==> config.mk <==
export PLATFORM = asap7
export DESIGN_NAME = hazard_ctrl_flat
export DESIGN_NICKNAME = d
export VERILOG_FILES = /design/src/rtl/hazard_ctrl_if.sv /design/src/rtl/hazard_ctrl.sv /design/src/flat_wrapper.sv
export SDC_FILE = /design/constraint.sdc
export NUM_CORES = 1
export LEC_CHECK = 0
export ABC_AREA = 0
export BUFFER_PORTS_ARGS = -buffer_cell BUFx2_ASAP7_75t_R
export CORE_MARGIN = 1
export CORE_UTILIZATION = 40
export CORNER = WC
export DETAILED_ROUTE_END_ITERATION = 10
export PLACE_DENSITY_LB_ADDON = 0.12
export SYNTH_ARGS = -nofsm -noshare
export SYNTH_HDL_FRONTEND = slang
export SYNTH_SLANG_ARGS = --single-unit
export TNS_END_PERCENT = 5
==> constraint.sdc <==
# times in ps, capacitances in fF
create_clock -name clk -period 601 [get_ports clk]
set_input_delay 60.1 -clock clk [delete_from_list [all_inputs] [get_ports clk]]
set_output_delay 60.1 -clock clk [all_outputs]
set_load 5 [all_outputs]
==> src/rtl/hazard_ctrl_if.sv <==
// Pipeline-control bundle between the ID/EX/ME/WB datapath and hazard_ctrl.
// slave = the hazard controller, master = the pipeline driving ID metadata.
interface hazard_ctrl_if #(
   parameter int CNT_W = 32
) ();
   logic             valid_id;
   logic [4:0]       rs1_id;
   logic [4:0]       rs2_id;
   logic             rs1_used_id;
   logic             rs2_used_id;
   logic [4:0]       rd_id;
   logic             ru_write_id;
   logic             mem_read_id;
   logic             mem_write_id;
   logic             branch_taken_ex;
   logic             dmem_ready;

   logic [4:0]       rs1_ex;
   logic [4:0]       rs2_ex;
   logic [4:0]       rd_me;
   logic             ru_write_me;
   logic [4:0]       rd_wb;
   logic             ru_write_wb;
   logic             stall_if;
   logic             stall_id;
   logic             flush_if_id;
   logic             bubble_ex;
   logic             freeze;
   logic             mem_timeout;
   logic [CNT_W-1:0] stall_count;

   modport slave (
      input  valid_id, rs1_id, rs2_id, rs1_used_id, rs2_used_id, rd_id,
             ru_write_id, mem_read_id, mem_write_id, branch_taken_ex, dmem_ready,
      output rs1_ex, rs2_ex, rd_me, ru_write_me, rd_wb, ru_write_wb,
             stall_if, stall_id, flush_if_id, bubble_ex, freeze,
             mem_timeout, stall_count
   );

   modport master (
      output valid_id, rs1_id, rs2_id, rs1_used_id, rs2_used_id, rd_id,
             ru_write_id, mem_read_id, mem_write_id, branch_taken_ex, dmem_ready,
      input  rs1_ex, rs2_ex, rd_me, ru_write_me, rd_wb, ru_write_wb,
             stall_if, stall_id, flush_if_id, bubble_ex, freeze,
             mem_timeout, stall_count
   );
endinterface

==> src/rtl/hazard_ctrl.sv <==
// Hazard controller for the 5-stage pipeline: tracks write metadata through EX/ME/WB
// and produces stall, flush, bubble and freeze controls.
//
// state   | meaning
// ST_RUN  | pipeline advancing; flush / load-use resolved each cycle
// ST_WAIT | data memory busy; all stage registers frozen, wait counter running
module hazard_ctrl #(
   parameter int MAX_WAIT = 16,
   parameter int CNT_W    = 32
) (
   input logic         clk,
   input logic         rst,
   hazard_ctrl_if.slave bus
);

   localparam int WAIT_W = $clog2(MAX_WAIT + 1);

   typedef enum logic {
      ST_RUN  = 1'b0,
      ST_WAIT = 1'b1
   } state_t;

   state_t state_q, state_d;
   logic [WAIT_W-1:0] wait_cnt_q, wait_cnt_d;
   logic              timeout_q;
   logic [CNT_W-1:0]  stall_cnt_q;

   logic       ex_valid, ex_ru_write, ex_mem_read, ex_mem_write;
   logic [4:0] ex_rs1, ex_rs2, ex_rd;
   logic       me_valid, me_ru_write, me_mem_read, me_mem_write;
   logic [4:0] me_rd;
   logic       wb_valid, wb_ru_write;
   logic [4:0] wb_rd;

   logic load_use, mem_busy;
   logic freeze_c, stall_c, flush_c, bubble_c;
   logic run_flush, run_stall, run_bubble;

   assign load_use = ex_valid & ex_mem_read & ex_ru_write & (ex_rd != 5'd0) & bus.valid_id &
                     ((bus.rs1_used_id & (bus.rs1_id == ex_rd)) |
                      (bus.rs2_used_id & (bus.rs2_id == ex_rd)));

   assign mem_busy = me_valid & (me_mem_read | me_mem_write) & ~bus.dmem_ready;

   // A taken branch already squashes the dependent instruction, so it wins over load-use.
   assign run_flush  = bus.branch_taken_ex;
   assign run_stall  = ~bus.branch_taken_ex & load_use;
   assign run_bubble = bus.branch_taken_ex | load_use;

   always_comb begin
      state_d    = state_q;
      wait_cnt_d = wait_cnt_q;
      freeze_c   = 1'b0;
      stall_c    = 1'b0;
      flush_c    = 1'b0;
      bubble_c   = 1'b0;
      case (state_q)
         ST_RUN: begin
            if (mem_busy) begin
               freeze_c   = 1'b1;
               stall_c    = 1'b1;
               state_d    = ST_WAIT;
               wait_cnt_d = WAIT_W'(1);
            end else begin
               flush_c  = run_flush;
               stall_c  = run_stall;
               bubble_c = run_bubble;
            end
         end
         ST_WAIT: begin
            if (mem_busy) begin
               freeze_c = 1'b1;
               stall_c  = 1'b1;
               if (wait_cnt_q != WAIT_W'(MAX_WAIT))
                  wait_cnt_d = wait_cnt_q + WAIT_W'(1);
            end else begin
               state_d    = ST_RUN;
               wait_cnt_d = '0;
               flush_c    = run_flush;
               stall_c    = run_stall;
               bubble_c   = run_bubble;
            end
         end
         default: begin
            state_d    = ST_RUN;
            wait_cnt_d = '0;
         end
      endcase
      // Controls must read inactive while reset is held, whatever ID/EX inputs do.
      if (rst) begin
         freeze_c = 1'b0;
         stall_c  = 1'b0;
         flush_c  = 1'b0;
         bubble_c = 1'b0;
      end
   end

   always_ff @(posedge clk or posedge rst) begin
      if (rst) begin
         state_q     <= ST_RUN;
         wait_cnt_q  <= '0;
         timeout_q   <= 1'b0;
         stall_cnt_q <= '0;
      end else begin
         state_q    <= state_d;
         wait_cnt_q <= wait_cnt_d;
         if (wait_cnt_d >= WAIT_W'(MAX_WAIT))
            timeout_q <= 1'b1;
         if (stall_c)
            stall_cnt_q <= stall_cnt_q + CNT_W'(1);
      end
   end

   // Freeze holds WB as well, so WB-forwarded data stays valid while EX is held.
   always_ff @(posedge clk or posedge rst) begin
      if (rst) begin
         ex_valid     <= 1'b0;
         ex_rs1       <= '0;
         ex_rs2       <= '0;
         ex_rd        <= '0;
         ex_ru_write  <= 1'b0;
         ex_mem_read  <= 1'b0;
         ex_mem_write <= 1'b0;
         me_valid     <= 1'b0;
         me_rd        <= '0;
         me_ru_write  <= 1'b0;
         me_mem_read  <= 1'b0;
         me_mem_write <= 1'b0;
         wb_valid     <= 1'b0;
         wb_rd        <= '0;
         wb_ru_write  <= 1'b0;
      end else if (!freeze_c) begin
         wb_valid     <= me_valid;
         wb_rd        <= me_rd;
         wb_ru_write  <= me_ru_write;
         me_valid     <= ex_valid;
         me_rd        <= ex_rd;
         me_ru_write  <= ex_ru_write;
         me_mem_read  <= ex_mem_read;
         me_mem_write <= ex_mem_write;
         if (bubble_c) begin
            ex_valid     <= 1'b0;
            ex_rs1       <= '0;
            ex_rs2       <= '0;
            ex_rd        <= '0;
            ex_ru_write  <= 1'b0;
            ex_mem_read  <= 1'b0;
            ex_mem_write <= 1'b0;
         end else begin
            ex_valid     <= bus.valid_id;
            ex_rs1       <= bus.rs1_id;
            ex_rs2       <= bus.rs2_id;
            ex_rd        <= bus.rd_id;
            ex_ru_write  <= bus.ru_write_id;
            ex_mem_read  <= bus.mem_read_id;
            ex_mem_write <= bus.mem_write_id;
         end
      end
   end

   assign bus.rs1_ex      = ex_rs1;
   assign bus.rs2_ex      = ex_rs2;
   assign bus.rd_me       = me_rd;
   assign bus.ru_write_me = me_valid & me_ru_write;
   assign bus.rd_wb       = wb_rd;
   assign bus.ru_write_wb = wb_valid & wb_ru_write;
   assign bus.stall_if    = stall_c;
   assign bus.stall_id    = stall_c;
   assign bus.flush_if_id = flush_c;
   assign bus.bubble_ex   = bubble_c;
   assign bus.freeze      = freeze_c;
   assign bus.mem_timeout = timeout_q;
   assign bus.stall_count = stall_cnt_q;

endmodule
==> src/flat_wrapper.sv <==
// flat-port wrapper written by rule: the top's interface ports become plain ports
module hazard_ctrl_flat 
#(
   parameter int MAX_WAIT = 16,
   parameter int CNT_W    = 32
)
  (clk, rst, bus_valid_id, bus_rs1_id, bus_rs2_id, bus_rs1_used_id, bus_rs2_used_id, bus_rd_id, bus_ru_write_id, bus_mem_read_id, bus_mem_write_id, bus_branch_taken_ex, bus_dmem_ready, bus_rs1_ex, bus_rs2_ex, bus_rd_me, bus_ru_write_me, bus_rd_wb, bus_ru_write_wb, bus_stall_if, bus_stall_id, bus_flush_if_id, bus_bubble_ex, bus_freeze, bus_mem_timeout, bus_stall_count);
  hazard_ctrl_if #(.CNT_W(CNT_W)) bus_i ();
  input logic clk;
  input logic rst;
  input wire logic [$bits(bus_i.valid_id)-1:0] bus_valid_id;
  input wire logic [$bits(bus_i.rs1_id)-1:0] bus_rs1_id;
  input wire logic [$bits(bus_i.rs2_id)-1:0] bus_rs2_id;
  input wire logic [$bits(bus_i.rs1_used_id)-1:0] bus_rs1_used_id;
  input wire logic [$bits(bus_i.rs2_used_id)-1:0] bus_rs2_used_id;
  input wire logic [$bits(bus_i.rd_id)-1:0] bus_rd_id;
  input wire logic [$bits(bus_i.ru_write_id)-1:0] bus_ru_write_id;
  input wire logic [$bits(bus_i.mem_read_id)-1:0] bus_mem_read_id;
  input wire logic [$bits(bus_i.mem_write_id)-1:0] bus_mem_write_id;
  input wire logic [$bits(bus_i.branch_taken_ex)-1:0] bus_branch_taken_ex;
  input wire logic [$bits(bus_i.dmem_ready)-1:0] bus_dmem_ready;
  output wire logic [$bits(bus_i.rs1_ex)-1:0] bus_rs1_ex;
  output wire logic [$bits(bus_i.rs2_ex)-1:0] bus_rs2_ex;
  output wire logic [$bits(bus_i.rd_me)-1:0] bus_rd_me;
  output wire logic [$bits(bus_i.ru_write_me)-1:0] bus_ru_write_me;
  output wire logic [$bits(bus_i.rd_wb)-1:0] bus_rd_wb;
  output wire logic [$bits(bus_i.ru_write_wb)-1:0] bus_ru_write_wb;
  output wire logic [$bits(bus_i.stall_if)-1:0] bus_stall_if;
  output wire logic [$bits(bus_i.stall_id)-1:0] bus_stall_id;
  output wire logic [$bits(bus_i.flush_if_id)-1:0] bus_flush_if_id;
  output wire logic [$bits(bus_i.bubble_ex)-1:0] bus_bubble_ex;
  output wire logic [$bits(bus_i.freeze)-1:0] bus_freeze;
  output wire logic [$bits(bus_i.mem_timeout)-1:0] bus_mem_timeout;
  output wire logic [$bits(bus_i.stall_count)-1:0] bus_stall_count;
  assign bus_i.valid_id = bus_valid_id;
  assign bus_i.rs1_id = bus_rs1_id;
  assign bus_i.rs2_id = bus_rs2_id;
  assign bus_i.rs1_used_id = bus_rs1_used_id;
  assign bus_i.rs2_used_id = bus_rs2_used_id;
  assign bus_i.rd_id = bus_rd_id;
  assign bus_i.ru_write_id = bus_ru_write_id;
  assign bus_i.mem_read_id = bus_mem_read_id;
  assign bus_i.mem_write_id = bus_mem_write_id;
  assign bus_i.branch_taken_ex = bus_branch_taken_ex;
  assign bus_i.dmem_ready = bus_dmem_ready;
  assign bus_rs1_ex = bus_i.rs1_ex;
  assign bus_rs2_ex = bus_i.rs2_ex;
  assign bus_rd_me = bus_i.rd_me;
  assign bus_ru_write_me = bus_i.ru_write_me;
  assign bus_rd_wb = bus_i.rd_wb;
  assign bus_ru_write_wb = bus_i.ru_write_wb;
  assign bus_stall_if = bus_i.stall_if;
  assign bus_stall_id = bus_i.stall_id;
  assign bus_flush_if_id = bus_i.flush_if_id;
  assign bus_bubble_ex = bus_i.bubble_ex;
  assign bus_freeze = bus_i.freeze;
  assign bus_mem_timeout = bus_i.mem_timeout;
  assign bus_stall_count = bus_i.stall_count;
  hazard_ctrl #(.MAX_WAIT(MAX_WAIT), .CNT_W(CNT_W)) u_core (.clk(clk), .rst(rst), .bus(bus_i));
endmodule
==> asap7_excerpts/config.mk <==
# From asap7/config.mk (excerpt)
# The design's config.mk overrides what is set with ?=.
export DONT_USE_CELLS          = *x1p*_ASAP7* *xp*_ASAP7*
export DONT_USE_CELLS          += SDF* ICG*
export PLACE_DENSITY ?= 0.60
export MIN_ROUTING_LAYER       ?= M2
export MIN_CLK_ROUTING_LAYER   ?= M4
export MAX_ROUTING_LAYER       ?= M7
==> asap7_excerpts/tech.lef <==
# From asap7/lef/asap7_tech_1x_201209.lef (excerpt)
LAYER M2
  TYPE ROUTING ;
  DIRECTION HORIZONTAL ;
  WIDTH 0.018 ;
  PITCH 0.045 0.036 ;
END M2
LAYER M3
  TYPE ROUTING ;
  DIRECTION VERTICAL ;
  PITCH 0.036 ;
  WIDTH 0.018 ;
END M3
LAYER M4
  TYPE ROUTING ;
  DIRECTION HORIZONTAL ;
  PITCH 0.048 ;
  WIDTH 0.024 ;
END M4
LAYER M5
  TYPE ROUTING ;
  DIRECTION VERTICAL ;
  PITCH 0.048 ;
  WIDTH 0.024 ;
END M5
LAYER M6
  TYPE ROUTING ;
  DIRECTION HORIZONTAL ;
  PITCH 0.064 ;
  WIDTH 0.032 ;
END M6
LAYER M7
  TYPE ROUTING ;
  DIRECTION VERTICAL ;
  PITCH 0.064 ;
  WIDTH 0.032 ;
  TYPE ROUTING ;
  DIRECTION VERTICAL ;
END M7
# From asap7/lef/asap7sc7p5t_28_R_1x_220121a.lef (excerpt)
SITE asap7sc7p5t
  CLASS CORE ;
  SIZE 0.054 BY 0.270 ;
END asap7sc7p5t
==> asap7_excerpts/setRC.tcl <==
# From asap7/setRC.tcl (excerpt)
# Resistance in kohm and capacitance in fF, per um of wire. Final timing uses extracted values instead.
set_layer_rc -layer M2 -resistance 4.62311E-02 -capacitance 1.84542E-01
set_layer_rc -layer M3 -resistance 3.63251E-02 -capacitance 1.53955E-01
set_layer_rc -layer M4 -resistance 2.03083E-02 -capacitance 1.89434E-01
set_layer_rc -layer M5 -resistance 1.93005E-02 -capacitance 1.71593E-01
set_layer_rc -layer M6 -resistance 1.18619E-02 -capacitance 1.76146E-01
set_layer_rc -layer M7 -resistance 1.25311E-02 -capacitance 1.47030E-01
set_wire_rc -signal -resistance 3.23151E-02 -capacitance 1.73323E-01
set_wire_rc -clock -resistance 5.13971E-02 -capacitance 1.44549E-01
==> asap7_excerpts/cells.lib <==
/* An excerpt, not the whole library; the values are those that the flow read. It holds, for a
   selection of cell families, the type with the most instances after synthesis of the first run. It
   also covers part of the worst setup path after layout of the first run. Delay tables are given
   for some arcs of that path. All files have the units and conditions of the first. Other cells,
   attributes and tables are omitted. */
/* asap7/lib/NLDM/asap7sc7p5t_AO_RVT_SS_nldm_211120.lib.gz */
library (asap7sc7p5t_AO_RVT_SS_nldm_211120) {
  delay_model : table_lookup;
  capacitive_load_unit (1,ff);
  leakage_power_unit : "1pW";
  time_unit : "1ps";
  voltage_unit : "1V";
  nom_temperature : 100;
  nom_voltage : 0.63;
  operating_conditions (PVT_0P63V_100C) {
    process : 1;
    temperature : 100;
    voltage : 0.63;
  }
  cell (AO21x1_ASAP7_75t_R) {
    area : 0.08748;
    leakage_power () {
      value : 1595.57;
    }
    pin (Y) {
      direction : output;
      function : "(A1 * A2) + (B)";
      max_capacitance : 46.08;
    }
    pin (A1) {
      direction : input;
      capacitance : 0.514506;
      rise_capacitance : 0.514506;
      fall_capacitance : 0.50706;
    }
    pin (A2) {
      direction : input;
      capacitance : 0.528252;
      rise_capacitance : 0.528014;
      fall_capacitance : 0.528252;
    }
    pin (B) {
      direction : input;
      capacitance : 0.529141;
      rise_capacitance : 0.525341;
      fall_capacitance : 0.529141;
    }
  }
}
/* asap7/lib/NLDM/asap7sc7p5t_INVBUF_RVT_SS_nldm_220122.lib.gz */
library (asap7sc7p5t_INVBUF_RVT_SS_nldm_211120) {
  lu_table_template (delay_template_7x7_x1) {
    variable_1 : input_net_transition;
    variable_2 : total_output_net_capacitance;
  }
  cell (BUFx2_ASAP7_75t_R) {
    area : 0.0729;
    pin (Y) {
      direction : output;
      function : "A";
      max_capacitance : 92.16;
      timing () {
        related_pin : "A";
        timing_sense : positive_unate;
        timing_type : combinational;
        cell_fall (delay_template_7x7_x1) {
          index_1 ("5, 10, 20, 40, 80, 160, 320");
          index_2 ("1.44, 2.88, 5.76, 11.52, 23.04, 46.08, 92.16");
          values ( \
            "27.6902, 32.3373, 40.2369, 54.6986, 82.7959, 138.678, 250.223", \
            "29.3422, 33.9744, 41.8852, 56.3616, 84.4575, 140.361, 251.908", \
            "32.9584, 37.607, 45.5072, 60.0092, 88.1342, 144.035, 255.588", \
            "39.9892, 44.6455, 52.5143, 66.8659, 94.9252, 150.788, 262.339", \
            "51.0861, 56.051, 64.2226, 78.8034, 106.827, 162.144, 273.686", \
            "65.5947, 71.0918, 79.6918, 94.6481, 122.853, 178.479, 288.892", \
            "84.2326, 90.3932, 99.7744, 115.247, 143.56, 199.475, 310.949" \
          );
        }
      }
    }
    pin (A) {
      direction : input;
      capacitance : 0.5065;
      rise_capacitance : 0.5065;
      fall_capacitance : 0.506375;
    }
  }
  cell (INVx1_ASAP7_75t_R) {
    area : 0.04374;
    leakage_power () {
      value : 707.158;
    }
    pin (Y) {
      direction : output;
      function : "!A";
      max_capacitance : 46.08;
    }
    pin (A) {
      direction : input;
      capacitance : 0.578766;
      rise_capacitance : 0.578766;
      fall_capacitance : 0.578112;
    }
  }
}
/* asap7/lib/NLDM/asap7sc7p5t_SEQ_RVT_SS_nldm_220123.lib */
library (asap7sc7p5t_SEQ_RVT_SS_nldm_220123) {
  cell (DFFASRHQNx1_ASAP7_75t_R) {
    area : 0.37908;
    leakage_power () {
      value : 4004.39;
    }
    pin (QN) {
      direction : output;
      function : "IQN";
      max_capacitance : 46.08;
    }
    pin (CLK) {
      direction : input;
      capacitance : 0.433982;
      rise_capacitance : 0.433982;
      fall_capacitance : 0.433396;
    }
    pin (D) {
      direction : input;
      capacitance : 0.527811;
      rise_capacitance : 0.527811;
      fall_capacitance : 0.521693;
    }
    pin (RESETN) {
      direction : input;
      capacitance : 0.704025;
      rise_capacitance : 0.704025;
      fall_capacitance : 0.701066;
    }
    pin (SETN) {
      direction : input;
      capacitance : 1.02641;
      rise_capacitance : 1.02641;
      fall_capacitance : 1.0259;
    }
    ff (IQN,IQNN) {
      clear : "!SETN";
      clocked_on : "CLK";
      next_state : "!D";
      preset : "!RESETN";
    }
  }
}
/* asap7/lib/NLDM/asap7sc7p5t_SIMPLE_RVT_SS_nldm_211120.lib.gz */
library (asap7sc7p5t_SIMPLE_RVT_SS_nldm_211120) {
  lu_table_template (delay_template_7x7_x1) {
    variable_1 : input_net_transition;
    variable_2 : total_output_net_capacitance;
  }
  cell (AND3x1_ASAP7_75t_R) {
    area : 0.08748;
    leakage_power () {
      value : 1507.8;
    }
    pin (Y) {
      direction : output;
      function : "(A * B * C)";
      max_capacitance : 46.08;
    }
    pin (A) {
      direction : input;
      capacitance : 0.548668;
      rise_capacitance : 0.547046;
      fall_capacitance : 0.548668;
    }
    pin (B) {
      direction : input;
      capacitance : 0.511133;
      rise_capacitance : 0.511133;
      fall_capacitance : 0.501984;
    }
    pin (C) {
      direction : input;
      capacitance : 0.510343;
      rise_capacitance : 0.510343;
      fall_capacitance : 0.499426;
    }
  }
  cell (AND5x1_ASAP7_75t_R) {
    area : 0.11664;
    pin (Y) {
      direction : output;
      function : "(A * B * C * D * E)";
      max_capacitance : 368.64;
      timing () {
        related_pin : "E";
        timing_sense : positive_unate;
        timing_type : combinational;
        cell_fall (delay_template_7x7_x1) {
          index_1 ("5, 10, 20, 40, 80, 160, 320");
          index_2 ("5.76, 11.52, 23.04, 46.08, 92.16, 184.32, 368.64");
          values ( \
            "59.0648, 87.3667, 143.361, 254.913, 477.758, 923.117, 1813.26", \
            "60.9127, 89.2043, 145.199, 256.753, 479.598, 924.957, 1815.09", \
            "64.2573, 92.5455, 148.555, 260.11, 482.956, 928.192, 1818.46", \
            "71.6681, 99.9567, 155.967, 267.554, 490.373, 935.61, 1825.87", \
            "84.4252, 112.845, 168.8, 280.406, 503.154, 948.455, 1838.71", \
            "103.256, 131.67, 187.692, 299.194, 521.976, 967.278, 1857.54", \
            "128.181, 156.694, 212.727, 324.497, 547.275, 992.502, 1882.74" \
          );
        }
      }
    }
    pin (A) {
      direction : input;
      capacitance : 0.481024;
      rise_capacitance : 0.479277;
      fall_capacitance : 0.481024;
    }
    pin (B) {
      direction : input;
      capacitance : 0.433086;
      rise_capacitance : 0.433086;
      fall_capacitance : 0.423627;
    }
    pin (C) {
      direction : input;
      capacitance : 0.431762;
      rise_capacitance : 0.431762;
      fall_capacitance : 0.420615;
    }
    pin (D) {
      direction : input;
      capacitance : 0.431474;
      rise_capacitance : 0.431474;
      fall_capacitance : 0.420947;
    }
    pin (E) {
      direction : input;
      capacitance : 0.469494;
      rise_capacitance : 0.469494;
      fall_capacitance : 0.456673;
    }
  }
  cell (OR3x1_ASAP7_75t_R) {
    area : 0.08748;
    leakage_power () {
      value : 1201.74;
    }
    pin (Y) {
      direction : output;
      function : "(A) + (B) + (C)";
      max_capacitance : 46.08;
    }
    pin (A) {
      direction : input;
      capacitance : 0.549179;
      rise_capacitance : 0.549179;
      fall_capacitance : 0.548439;
    }
    pin (B) {
      direction : input;
      capacitance : 0.510903;
      rise_capacitance : 0.504309;
      fall_capacitance : 0.510903;
    }
    pin (C) {
      direction : input;
      capacitance : 0.511424;
      rise_capacitance : 0.50249;
      fall_capacitance : 0.511424;
    }
  }
  cell (OR4x1_ASAP7_75t_R) {
    area : 0.10206;
    pin (Y) {
      direction : output;
      function : "(A) + (B) + (C) + (D)";
      max_capacitance : 46.08;
      timing () {
        related_pin : "D";
        timing_sense : positive_unate;
        timing_type : combinational;
        cell_fall (delay_template_7x7_x1) {
          index_1 ("5, 10, 20, 40, 80, 160, 320");
          index_2 ("0.72, 1.44, 2.88, 5.76, 11.52, 23.04, 46.08");
          values ( \
            "56.8821, 63.1783, 73.3117, 90.016, 119.582, 175.923, 287.422", \
            "57.9101, 64.2198, 74.318, 91.0416, 120.609, 176.954, 288.462", \
            "59.705, 66.0229, 76.118, 92.8381, 122.403, 178.752, 290.258", \
            "62.8918, 69.2171, 79.3043, 96.0238, 125.631, 181.93, 293.455", \
            "68.3739, 74.7798, 84.9038, 101.72, 131.353, 187.615, 299.114", \
            "75.2236, 81.9544, 92.5313, 109.861, 140.027, 196.596, 308.073", \
            "85.4376, 92.6479, 103.887, 121.816, 152.666, 209.758, 321.758" \
          );
        }
      }
    }
    pin (A) {
      direction : input;
      capacitance : 0.553988;
      rise_capacitance : 0.553988;
      fall_capacitance : 0.55117;
    }
    pin (B) {
      direction : input;
      capacitance : 0.50988;
      rise_capacitance : 0.503481;
      fall_capacitance : 0.50988;
    }
    pin (C) {
      direction : input;
      capacitance : 0.505853;
      rise_capacitance : 0.497947;
      fall_capacitance : 0.505853;
    }
    pin (D) {
      direction : input;
      capacitance : 0.524946;
      rise_capacitance : 0.515291;
      fall_capacitance : 0.524946;
    }
  }
}
# --- Yosys cells after proc, flatten, opt, wreduce, memory -nomap -nowiden ---
# Cells that the tools add are included.
# W data, S select, Z words.
classes:
  n_bitwise: 18
  n_reduce_logical: 1
  add_sub_neg: 2
  magnitude_cmp: 1
  eq_ne: 3
  mux: 19
op_table:
  columns: ["op", "count"]
  rows:
  - ["$add A32 B1 Y32 const B", 1]
  - ["$mux W5", 6]
  - ["$and A1 B1 Y1", 12]
  - ["$mux W1", 12]
  - ["$eq A5 B5 Y1", 2]
  - ["$pmux W5 S2", 1]
  - ["$add A5 B1 Y5 const B", 1]
  - ["$ge A5 B5 Y1 const B", 1]
  - ["$ne A5 B5 Y1 const B", 1]
  - ["$reduce_bool A5 Y1", 1]
  - ["$not A1 Y1", 3]
  - ["$or A1 B1 Y1", 3]
totals:
  output_inout_bits: 60
  register_bits: 74
  wordCells: 63

# --- Depth between registers and ports, before layout ---
# Gate-level depths: netlist of the first run.
depth:
  word_depth: 9
  ltp_mapped: 10

# --- Least setup slack after synthesis of the first run ---
# OpenSTA, ideal clock, no wires.
synth_path:
  path_type: "flip-flop to flip-flop"
  from: "reg u_core.stall_cnt_q[2], in the netlist u_core.bus.stall_count[2]"
  to: "reg u_core.stall_cnt_q[21], in the netlist u_core.bus.stall_count[21]"
  n_path_buf: 1
  path_slack_ps: 7.9
  arrival_ps: 553.2
  synth_period_minus_slack_ps: 593.1
  stages_incl_launch_ff: 9
  setup_ps: 39.9
  path_cell_list: "DFFASRHQNx1 -> OR4x1 -> OR4x1 -> OR4x1 -> OR4x1 -> OR4x1 -> BUFx6f -> OR3x1 -> XNOR2x1"
synth_via:
  elab_chain_len: 1
synth_lines:
  columns: ["element", "line", "rtl"]
  rows:
  - ["start: declaration", "hazard_ctrl.sv:26", "logic [CNT_W-1:0] stall_cnt_q;"]
  - ["start signal: assignment", "hazard_ctrl.sv:110", "stall_cnt_q <= stall_cnt_q + CNT_W'(1);"]
  - ["$add A32 B1 Y32", "hazard_ctrl.sv:110", null]
# No other way between the ends.
# A chain may end at the register's enable or synchronous reset.

# --- Worst setup path in the final report of the first run ---
layout_path:
  from: "reg u_core.ex_rd[4]"
  to: "out bus_stall_if"
layout_via:
  elab_chain_len: 7
layout_lines:
  columns: ["element", "line", "rtl"]
  rows:
  - ["start: declaration", "hazard_ctrl.sv:29", "logic [4:0] ex_rs1, ex_rs2, ex_rd;"]
  - ["start signal: assignment", "hazard_ctrl.sv:153", "ex_rd <= bus.rd_id;"]
  - ["$eq A5 B5 Y1 (tied with other cells)", "hazard_ctrl.sv:40", "((bus.rs1_used_id & (bus.rs1_id == ex_rd)) |"]
  - ["$and A1 B1 Y1 (on tied branches)", "hazard_ctrl.sv:40, hazard_ctrl.sv:39, hazard_ctrl.sv:41", null]
  - ["$or A1 B1 Y1 or $and A1 B1 Y1 (tied branches)", "hazard_ctrl.sv:40, hazard_ctrl.sv:39", null]
  - ["$and A1 B1 Y1 (*)", "hazard_ctrl.sv:39", "assign load_use = ex_valid & ex_mem_read & ex_ru_write & (ex_rd != 5'd0) & bus.valid_id &"]
  - ["$and A1 B1 Y1 (*)", "hazard_ctrl.sv:47", "assign run_stall = ~bus.branch_taken_ex & load_use;"]
  - ["$mux W1 (*)", "hazard_ctrl.sv:59, hazard_ctrl.sv:71", null]
  - ["$mux W1 (*)", "hazard_ctrl.sv:90", "if (rst) begin"]
  - ["end: declaration", "flat_wrapper.sv:28", "output wire logic [$bits(bus_i.stall_if)-1:0] bus_stall_if;"]
# Mark *: on every way between the ends. The rest lies on a longest branch, timed or not.

# --- Cells and area after synthesis of the first run, for the excerpt's cell types ---
synth_cell_usage:
  columns: ["cell_type", "count", "total_area_um2"]
  rows:
  - ["DFFASRHQNx1", 74, 28.052]
  - ["INVx1", 71, 3.106]
  - ["AO21x1", 36, 3.149]
  - ["AND3x1", 21, 1.837]
  - ["OR3x1", 21, 1.837]
  - ["BUFx2", 14, 1.021]
  - ["OR4x1", 11, 1.123]
  - ["AND5x1", 1, 0.117]
  - ["other types (18)", 105, 12.437]
  - ["total", 354, 52.678]

# --- Cell delays on the worst setup path of the routed design of the first run ---
# With extracted wires. A load is pins plus wire; the timer also models wire resistance, so a delay can differ from the table's value at that load.
layout_path_start:
  path_type: "flip-flop to output port"
  launch_clock_arrival_ps: 90.9
layout_path_arcs:
  columns: ["cell_type", "arc", "edges", "input_wire_delay_ps", "in_slew_ps", "load_cap_fF", "arc_delay_ps", "t_out_ps"]
  rows:
  - ["DFFASRHQNx1", "CLK to QN", "rise to fall", 0.0, 32.4, 3.37, 117.0, 207.9]
  - ["AND5x1", "E to Y", "fall to fall", 0.4, 65.9, 0.88, 55.9, 264.2]
  - ["OR4x1", "D to Y", "fall to fall", 0.1, 16.1, 1.66, 66.8, 331.1]
  - ["OR2x2", "B to Y", "fall to fall", 0.1, 32.6, 0.62, 39.8, 371.0]
  - ["OA21x2", "A2 to Y", "fall to fall", 0.0, 13.5, 3.65, 45.7, 416.7]
  - ["BUFx2", "A to Y", "fall to fall", 0.8, 30.1, 4.39, 45.1, 462.6]
  - ["INVx1", "A to Y", "fall to rise", 0.5, 30.5, 1.74, 25.6, 488.7]
  - ["BUFx2", "A to Y", "rise to rise", 0.1, 32.9, 5.17, 47.1, 535.9]
layout_capture:
  arrival_ps: 536.3
  required_time_ps: 540.9
  path_slack_ps: 4.6

==> results of run 1 <==
[power by group through the flow]
stage,Combinational [mW],Sequential (mW),Clock [mW]
global route,0.0934,0.119,0.0785
floorplan,0.0651,0.119,0
detailed placement,0.0877,0.120,0
CTS,0.0890,0.118,0.0749
global placement,0.0873,0.120,0
finish,0.0888,0.118,0.0729
[cells by family (layout without fill, tap and decap cells)]
| family | Yosys count | after routing | synth area share |
|---|---|---|---|
| flip-flops | 74 | 74 | 0.533 |
| other | 1 | 74 | 0.000830 |
| AND/OR/NAND/NOR | 89 | 89 | 0.152 |
| XOR/XNOR | 32 | 32 | 0.0985 |
| buffers and inverters | 87 | 196 | 0.0822 |
| AO/OA/AOI/OAI | 71 | 71 | 0.134 |
[sequential cells by signal (all words and copies together) (netlist names), 5 cells and up]
register / flops
u_core.bus.stall_count: 32
u_core.bus.rd_me: 5
u_core.bus.rd_wb: 5
u_core.bus.rs1_ex: 5
u_core.bus.rs2_ex: 5
u_core.ex_rd: 5
u_core.wait_cnt_q: 5
[synth_stat cells]
cell / count
AND4x1: 3
XNOR2x2: 20
INVx2: 1
BUFx6f: 1
NAND2x1: 4
OA21x2: 18
AO22x1: 1
OA211x2: 1
OR2x2: 10
OR4x1: 11
AND3x1: 21
INVx1: 71
OAI21x1: 8
TIEHIx1: 1
OR3x1: 21
AOI21x1: 4
AOI22x1: 2
XNOR2x1: 4
DFFASRHQNx1: 74
AND5x1: 1
AO21x1: 36
BUFx2: 14
AND2x2: 10
XOR2x2: 8
AO32x1: 1
NOR2x1: 8
[worst max-delay path, delay by kind of cell (launching register included)]
kind	cells	cell delay, ps
and+or+nand+nor	3	162
buffers and inverters	3	118
AOI/OAI and AO/OA	1	46
DFF	1	117
[layout make-up]
| type | instances | area share |
|---|---|---|
| Tap cell | 84 | 0.0366 |
| Clock buffer | 14 | 0.0231 |
| Tie cell | 74 | 0.0484 |
| Clock inverter | 1 | 0.00131 |
| Inverter | 72 | 0.0479 |
| Multi-Input combinational cell | 192 | 0.303 |
| Timing Repair Buffer | 109 | 0.121 |
| Sequential cell | 74 | 0.419 |
[layer usage]
metal | share of wire | up-vias | global-route usage
M1 | - | 1401 | -
M2 | 0.40 | 1999 | 0.161
M3 | 0.48 | 177 | 0.137
M4 | 0.071 | 67 | 0.0250
M5 | 0.053 | 0 | 0.0325
M6 | 0 | 0 | 0
M7 | 0 | - | 0
[stage by stage]
stage,instance area [sq um],worst slack [ps],cells
after floorplan,55.9,7.93,427
after global placement,64.6,5.50,596
after detailed placement,64.6,1.97,596
after CTS,66.7,-4.23,617
after global routing,66.9,-19.2,620
final,66.9,4.64,620
[path summary, 6_finish.rpt]
kind / from / endpoint / slack, ps
min in group asynchronous: rst / u_core.me_valid / 20
hold / removal: bus_ru_write_id / u_core.ex_ru_write / 13
setup / recovery: u_core.ex_rd[4] / bus_stall_if / 5
hold reg to reg: u_core.wb_valid / u_core.wb_valid / 89
max in group asynchronous: rst / u_core.bus.stall_count[6] / 384
setup reg to reg: u_core.bus.stall_count[3] / u_core.bus.stall_count[22] / 12
[repair_timing]
action / CTS / global route
cloned: 1 / 0
endpoints found under the hold margin: 25 / 0
setup endpoints to repair: 5 / 13
setup buffers: 4 / 3
resized for setup: 0 / 1
pin swaps: 3 / 3
hold buffers: 1 / 0
==> results.json, run 1 <==
{
  "final_antenna_net_count": 0,
  "htree_levels": 3,
  "ys_ff_latch": 74,
  "ys_warn_count": 1,
  "pwr-share-clk": 0.261,
  "cts_tree": "built",
  "swShare": 0.345,
  "r2r_cells": 8,
  "holdWs_ps": 12.8,
  "worst_path_max_delay_cell": "DFFASRHQNx1",
  "n_fill_cell": 705,
  "wl_m2_microns": 406,
  "grt-ovfl-total": 0,
  "dr.pass1.iters": 3,
  "rows": 42,
  "mostFrequentLayoutCells": "BUFx2 (106), DFFASRHQNx1 (74), TIEHIx1 (74)",
  "die_height_microns": 13.5,
  "wl_m3_microns": 487,
  "fin_crit_ps": 596,
  "gp_congestion": 0.524,
  "vias_per_cell": 5.88,
  "maxCapViolCount": 0,
  "clk_path_buf_depth": 2,
  "core_sq_um": 130,
  "powerDensity_nw_per_um2": 4170,
  "slowest_delay_ps": 117,
  "finalMaxSlewViolations": 0,
  "p_leak_nw": 605,
  "p_int_uw": 182,
  "clk_pin_slew_ps": 33,
  "worstPathArrival_ps": 536,
  "routed_wl_microns": 1020,
  "synth_top_area_frac": 0.533,
  "areaGrowthSynthToFinish_pct": 27.0,
  "num_vias": 3644,
  "insertion_delay_ps": 92,
  "die_w_microns": 13.5,
  "finalSetupViolCount": 0,
  "skew_ps": 6.63,
  "grt_pass1_vias": 3590,
  "multi_input_area_sq_um": 20.3,
  "grt_max_degree": 58,
  "die-area_sq_um": 182,
  "drive_gt1_frac": 0.360,
  "tightest_slew_ps": 259,
  "ir_worst_vdd_uv": 1430,
  "cp.required_ps": 541,
  "cp-end-kind": "output pin",
  "status": "complete, no violations",
  "grt_pass1_wl_microns": 1650,
  "io_buffer_count": 84,
  "ios": 85,
  "final_core_util": 0.515,
  "drcViolationCount": 0,
  "syn_area_per_cell_sq_um": 0.149,
  "hp-class": "input port to flop",
  "wl_m4_microns": 73,
  "rsz0062_at_grt": "yes",
  "finalCritPeriodShare": 0.992,
  "yosys.area.top_type": "DFFASRHQNx1",
  "seq_area_sq_um": 28.1,
  "seqPwrFrac": 0.421,
  "fmax_mhz": 1680,
  "cpMostUsedCell": "BUFx2",
  "slew_headroom": 0.189,
  "drt-initial-drc-count": 88,
  "hold_depth": 3,
  "start_util": 0.406,
  "cts.sinks": 74,
  "critPathMaxFanout": 6,
  "syn_area_sq_um": 52.7,
  "crit_chain": "AND5x1 > OR4x1 > OR2x2 > OA21x2 > BUFx2 > INVx1 > BUFx2",
  "layout_commonest_cell": "BUFx2",
  "seq_area_frac_synth": 0.533,
  "hpwl_microns": 754,
  "synth_area_leaders": "DFFASRHQNx1 (53%), XNOR2x2 (6.1%), AO21x1 (6.0%), INVx1 (5.9%), AND3x1 (3.5%)",
  "hold_viol": 0,
  "cp-start-kind": "flop",
  "power_frac_comb": 0.318,
  "path_class": "flop to output pin",
  "drt-wirelength-per-cell_microns": 1.65,
  "antenna_cells": 0,
  "power_uw": 279,
  "finalSetupTns_ps": 0,
  "track_usage": 0.0718,
  "numCtsBuffers": 9,
  "yosysUniqueCellTypes": 26,
  "syn_inst": 354,
  "p_sw_uw": 96.2,
  "final_net_count": 557,
  "cts_root_buf": "BUFx4"
}
No activity file was read; power rests on OpenSTA's default activity.
==> run 2: changes to the inputs <==
--- a/config.mk
+++ b/config.mk
@@ -11,6 +11,7 @@
 export CORE_UTILIZATION = 40
 export CORNER = WC
 export DETAILED_ROUTE_END_ITERATION = 10
+export MAX_ROUTING_LAYER = M5
 export PLACE_DENSITY_LB_ADDON = 0.12
 export SYNTH_ARGS = -nofsm -noshare
 export SYNTH_HDL_FRONTEND = slang
==> run 2 against run 1 <==
Non-clock buffer count did not move. Sequential power barely moved. Combinational power barely moved. Via count rose by 0.58%. Maximum frequency rose by 2.8%. First-iteration DRC count rose by 11%. Register-to-register slack improved by 9 ps. Clock power fell by 8.1%. Die area did not move. Clock skew fell by 1.4 ps. Final cell count fell by 0.32%. Critical path type is now flop to flop. Critical endpoint is now u_core.bus.stall_count[22]. Largest cell class unchanged. Largest power group unchanged.
==> results.json, run 2 (synthesis results as in run 1) <==
{
  "drt-wirelength-per-cell_microns": 1.61,
  "hold_viol": 0,
  "wl_m2_microns": 415,
  "hp-class": "input port to flop",
  "layout_commonest_cell": "BUFx2",
  "htree_levels": 3,
  "die_height_microns": 13.5,
  "fin_crit_ps": 580,
  "drive_gt1_frac": 0.360,
  "routed_wl_microns": 998,
  "tightest_slew_ps": 266,
  "p_leak_nw": 601,
  "mostFrequentLayoutCells": "BUFx2 (105), DFFASRHQNx1 (74), TIEHIx1 (74)",
  "path_class": "flop to flop",
  "wl_m3_microns": 466,
  "final_antenna_net_count": 0,
  "worst_path_max_delay_cell": "DFFASRHQNx1",
  "hpwl_microns": 743,
  "fin_cells": 618,
  "rows": 42,
  "cp-end-kind": "flop",
  "rsz0062_at_grt": "no",
  "final_core_util": 0.514,
  "finalSetupTns_ps": 0,
  "drt-initial-drc-count": 98,
  "track_usage": 0.0911,
  "largest_register_ffs": 32,
  "insertion_delay_ps": 91,
  "numCtsBuffers": 9,
  "crit_chain": "OR4x1 > OR4x1 > OR4x1 > OR4x1 > OR4x1 > BUFx6f > OR4x1 > XNOR2x2",
  "clk_pin_slew_ps": 32,
  "maxCapViolCount": 0,
  "drcViolationCount": 0,
  "grt_pass1_wl_microns": 1610,
  "cts_root_buf": "BUFx4",
  "finalCritPeriodShare": 0.965,
  "slew_headroom": 0.170,
  "antenna_cells": 0,
  "num_vias": 3665,
  "grt_max_degree": 58,
  "status": "complete, no violations",
  "dr.pass1.iters": 3,
  "core_sq_um": 130,
  "powerDensity_nw_per_um2": 4100,
  "place_inst": 596,
  "power_uw": 274,
  "vias_per_cell": 5.93,
  "cts_tree": "built",
  "die-area_sq_um": 182,
  "grt_pass1_vias": 3453,
  "ir_worst_vdd_uv": 1430,
  "final_net_count": 557,
  "grt-ovfl-total": 0,
  "wl_m4_microns": 65,
  "gp_congestion": 0.549,
  "critPathMaxFanout": 14,
  "die_w_microns": 13.5,
  "holdWs_ps": 14.7,
  "fmax_mhz": 1720,
  "finalMaxSlewViolations": 0,
  "cts.sinks": 74,
  "cpMostUsedCell": "OR4x1",
  "slowest_delay_ps": 95,
  "cp-start-kind": "flop",
  "io_buffer_count": 84,
  "ios": 85,
  "cp.required_ps": 663,
  "worstPathArrival_ps": 642,
  "start_util": 0.406,
  "areaGrowthSynthToFinish_pct": 26.7,
  "clk_path_buf_depth": 2,
  "skew_ps": 5.24,
  "finalSetupViolCount": 0
}
[run 2: cell types whose count changed in the layout (fill, tap and decap cells not counted)]
cell    delta
INVx2      +1
BUFx2      -1
INVx1      -1
BUFx10     -2
INVx4      -1
BUFx8      +2
[run 2: timing repair]
item                                   4_1_cts  5_1_grt
cloned                                       0        0
gates resized for setup                      0        4
pin swaps                                    2        5
setup endpoints to repair                    5        7
endpoints found under the hold margin       25        0
hold buffers                                 1        0
setup buffers                                4        4
[run 2: power breakdown]
group          switching (mW)  internal [mW]  total, mW
combinational          0.0495         0.0392     0.0890
sequential             0.0101          0.107      0.118
clock                  0.0347         0.0323     0.0670
[run 2: per-stage QoR]
step                      instance area (sq um)  setup WS [ps]
after floorplan                            55.9           7.93
after global placement                     64.6           5.36
after detailed placement                   64.6           1.29
after CTS                                  66.4          0.270
after global routing                       66.7           3.23
final                                      66.7           20.9
[run 2: cell type report]
cell class                      instances  area (sq um)
Sequential cell                        74          28.1
Tap cell                               84          2.45
Fill cell                             704          63.1
Tie cell                               74          3.24
Timing Repair Buffer                  109          8.09
Inverter                               72          3.22
Clock buffer                           13          1.41
Multi-Input combinational cell        192          20.3
[run 2: worst paths after layout]
path / slack [ps] / cells past startpoint / to / startpoint
max: 21 / 8 / u_core.bus.stall_count[22] / u_core.bus.stall_count[3]
min: 15 / 3 / u_core.ex_mem_read / bus_mem_read_id
max reg2reg: 21 / 8 / u_core.bus.stall_count[22] / u_core.bus.stall_count[3]
min reg2reg: 89 / 1 / u_core.wb_valid / u_core.wb_valid
max in group asynchronous: 383 / 4 / u_core.bus.stall_count[17] / rst
min in group asynchronous: 21 / 3 / u_core.ex_mem_read / rst
[run 2: routing by layer]
metal	track usage	share of wire	vias to the layer above
M1	-	-	1400
M2	0.162	0.42	2033
M7	-	0	-
M5	0.0309	0.050	0
M3	0.131	0.47	169
M6	-	0	0
M4	0.0225	0.065	63
[run 2: worst max-delay path, delay by kind of cell (launching register included)]
family | cells | cell delay, ps
flip-flops | 1 | 95
AND/OR/NAND/NOR | 6 | 370
XOR/XNOR | 1 | 45
buffers and inverters | 1 | 39
==> run 3: changes to the inputs <==
--- a/config.mk
+++ b/config.mk
@@ -7,6 +7,7 @@
 export LEC_CHECK = 0
 export ABC_AREA = 0
 export BUFFER_PORTS_ARGS = -buffer_cell BUFx2_ASAP7_75t_R
+export CORE_ASPECT_RATIO = 1.75
 export CORE_MARGIN = 1
 export CORE_UTILIZATION = 40
 export CORNER = WC
==> run 3 against run 2 <==
Clock-buffer cell count did not move. Clock power rose by 13%. Total power rose by 2.9%. Combinational power barely moved. Largest cell class unchanged. Global-route usage rose by 0.23 points. Highest routed layer unchanged. Sequential cell count did not move.
==> results.json, run 3 (synthesis results as in run 1) <==
{
  "status": "complete, no violations",
  "clk_pin_slew_ps": 33,
  "dr.pass1.iters": 4,
  "io_buffer_count": 84,
  "crit_chain": "OR4x1 > OR4x1 > OR4x1 > OR4x1 > OR4x1 > BUFx6f > OR4x1 > XNOR2x2",
  "die_w_microns": 10.7,
  "r2r_cells": 8,
  "drt-initial-drc-count": 40,
  "layout_commonest_cell": "BUFx2",
  "rows": 55,
  "powerDensity_nw_per_um2": 4170,
  "grt_pass1_wl_microns": 1680,
  "power_frac_comb": 0.315,
  "worstReg2RegEnd": "u_core.bus.stall_count[22]",
  "hpwl_microns": 759,
  "drive_gt1_frac": 0.360,
  "rsz0062_at_grt": "yes",
  "gp_congestion": 0.547,
  "hold_end": "u_core.ex_ru_write",
  "post-place-ws_ps": -4.54,
  "drt-wirelength-per-cell_microns": 1.56,
  "vias_per_cell": 5.56,
  "worstPathArrival_ps": 654,
  "finalSetupViolCount": 0,
  "finalCritPeriodShare": 0.984,
  "hold_viol": 0,
  "fmax_mhz": 1690,
  "routed_wl_microns": 1000,
  "cp-start-kind": "flop",
  "insertion_delay_ps": 91,
  "cts.sinks": 74,
  "timing.critical_path.from": "u_core.bus.stall_count[3]",
  "grt_pass1_vias": 3604,
  "cp-end-kind": "flop",
  "hp-class": "input port to flop",
  "path_class": "flop to flop",
  "cp.required_ps": 664,
  "n_fill_cell": 789,
  "critPathMaxFanout": 6,
  "antenna_cells": 0,
  "skew_ps": 5.95,
  "path_buf_inv": 1,
  "final_antenna_net_count": 0,
  "track_usage": 0.0934,
  "cts_tree": "built",
  "start_util": 0.411,
  "slew_headroom": 0.398,
  "largest_register_ffs": 32,
  "htree_levels": 3,
  "pwr-share-clk": 0.268,
  "hold_buffers": 0,
  "die-area_sq_um": 183,
  "tightest_slew_ps": 192,
  "final_net_count": 553,
  "grt_max_degree": 87,
  "r2r-start": "u_core.bus.stall_count[3]",
  "finalMaxSlewViolations": 0,
  "slowest_delay_ps": 97,
  "worst_slack_ps": 9.71,
  "p_sw_uw": 96.7,
  "crit_family": "simple AND/OR/NAND/NOR gates",
  "ir_worst_vdd_uv": 1690,
  "num_vias": 3566,
  "drcViolationCount": 0,
  "rrSetupSlack_ps": 10,
  "cpMostUsedCell": "OR4x1",
  "worst_path_max_delay_cell": "DFFASRHQNx1",
  "hold_depth": 3,
  "cts_root_buf": "BUFx4",
  "p_int_uw": 184,
  "areaGrowthSynthToFinish_pct": 28.3,
  "maxCapViolCount": 0,
  "core_sq_um": 128,
  "numCtsBuffers": 9,
  "seqPwrFrac": 0.417,
  "die_height_microns": 17.2,
  "ios": 85,
  "clk_path_buf_depth": 2,
  "mostFrequentLayoutCells": "BUFx2 (98), DFFASRHQNx1 (74), TIEHIx1 (74)",
  "fin_crit_ps": 591,
  "swShare": 0.343,
  "grt-ovfl-total": 0,
  "finalSetupTns_ps": 0,
  "p_leak_nw": 610,
  "min_from": "bus_ru_write_id"
}
[run 3: cell count changes in the layout (fill, tap and decap cells not counted)]
| cell | delta |
|---|---|
| BUFx2 | -7 |
| BUFx10 | +2 |
| BUFx6f | +2 |
| AO21x1 | -1 |
| AO21x2 | +1 |
| BUFx8 | -1 |
| INVx1 | -1 |
| INVx2 | +1 |
| INVx4 | +1 |
[run 3: worst max-delay path by stage]
stage | to | slack, ps | cells after the start
2_1_floorplan | u_core.bus.stall_count[21] | 8 | 8
3_3_place_gp | u_core.bus.stall_count[22] | 0.07 | 8
3_5_place_dp | u_core.bus.stall_count[31] | -5 | 8
4_1_cts | bus_stall_id | -1 | 7
5_1_grt | u_core.bus.stall_count[22] | -3 | 8
6_report | u_core.bus.stall_count[22] | 10 | 8
[run 3: stage by stage]
step / instance area [sq um] / cells / total power [mW] / util / hold slack [ps]
6_report: 67.6 / 641 / 0.282 / 0.527 / 12.2
3_5_place_dp: 65.4 / 621 / 0.208 / 0.509 / 89.5
5_1_grt: 67.6 / 641 / 0.292 / 0.527 / 6.14
2_1_floorplan: 55.9 / 427 / 0.184 / - / 85.8
3_3_place_gp: 65.4 / 621 / 0.207 / 0.509 / 88.7
4_1_cts: 67.5 / 641 / 0.284 / 0.526 / 8.33
[run 3: timing repair]
action	CTS	global route
endpoints found under the setup margin	6	11
pin swaps	3	2
cloned	1	0
gates resized for setup	0	4
endpoints found under the hold margin	0	0
setup buffers	5	0
[run 3: power by group through the flow]
stage	Combinational, mW	Sequential (mW)	Clock, mW
6_report	0.0887	0.117	0.0754
2_1_floorplan	0.0651	0.119	0
3_5_place_dp	0.0877	0.120	0
4_1_cts	0.0894	0.118	0.0772
3_3_place_gp	0.0871	0.120	0
5_1_grt	0.0935	0.118	0.0802
[run 3: layout make-up]
cell class,count,area [sq um],share of cell area
clock inverters,1,0.0875,0.00129
repair buffers,105,7.95,0.118
flip-flops and latches,74,28.1,0.415
inverters,72,3.24,0.0479
tie cells,74,3.24,0.0479
well taps,110,3.21,0.0474
clock buffers,13,1.57,0.0233
multi-input cells,192,20.3,0.300
[run 3: worst reg2reg max path, stage by stage, from the launching register on]
cell and delay [ps]:
DFFASRHQNx1 97, OR4x1 69, OR4x1 60, OR4x1 65, OR4x1 59, OR4x1 72
BUFx6f 38, OR4x1 60, XNOR2x2 45
[run 3: routing by layer]
layer	vias to the layer above	wire [microns]	track usage
M7	-	0	-
M6	0	0	-
M5	0	62	0.0350
M4	59	58	0.0207
M3	161	512	0.146
M2	1955	369	0.149
M1	1391	-	-
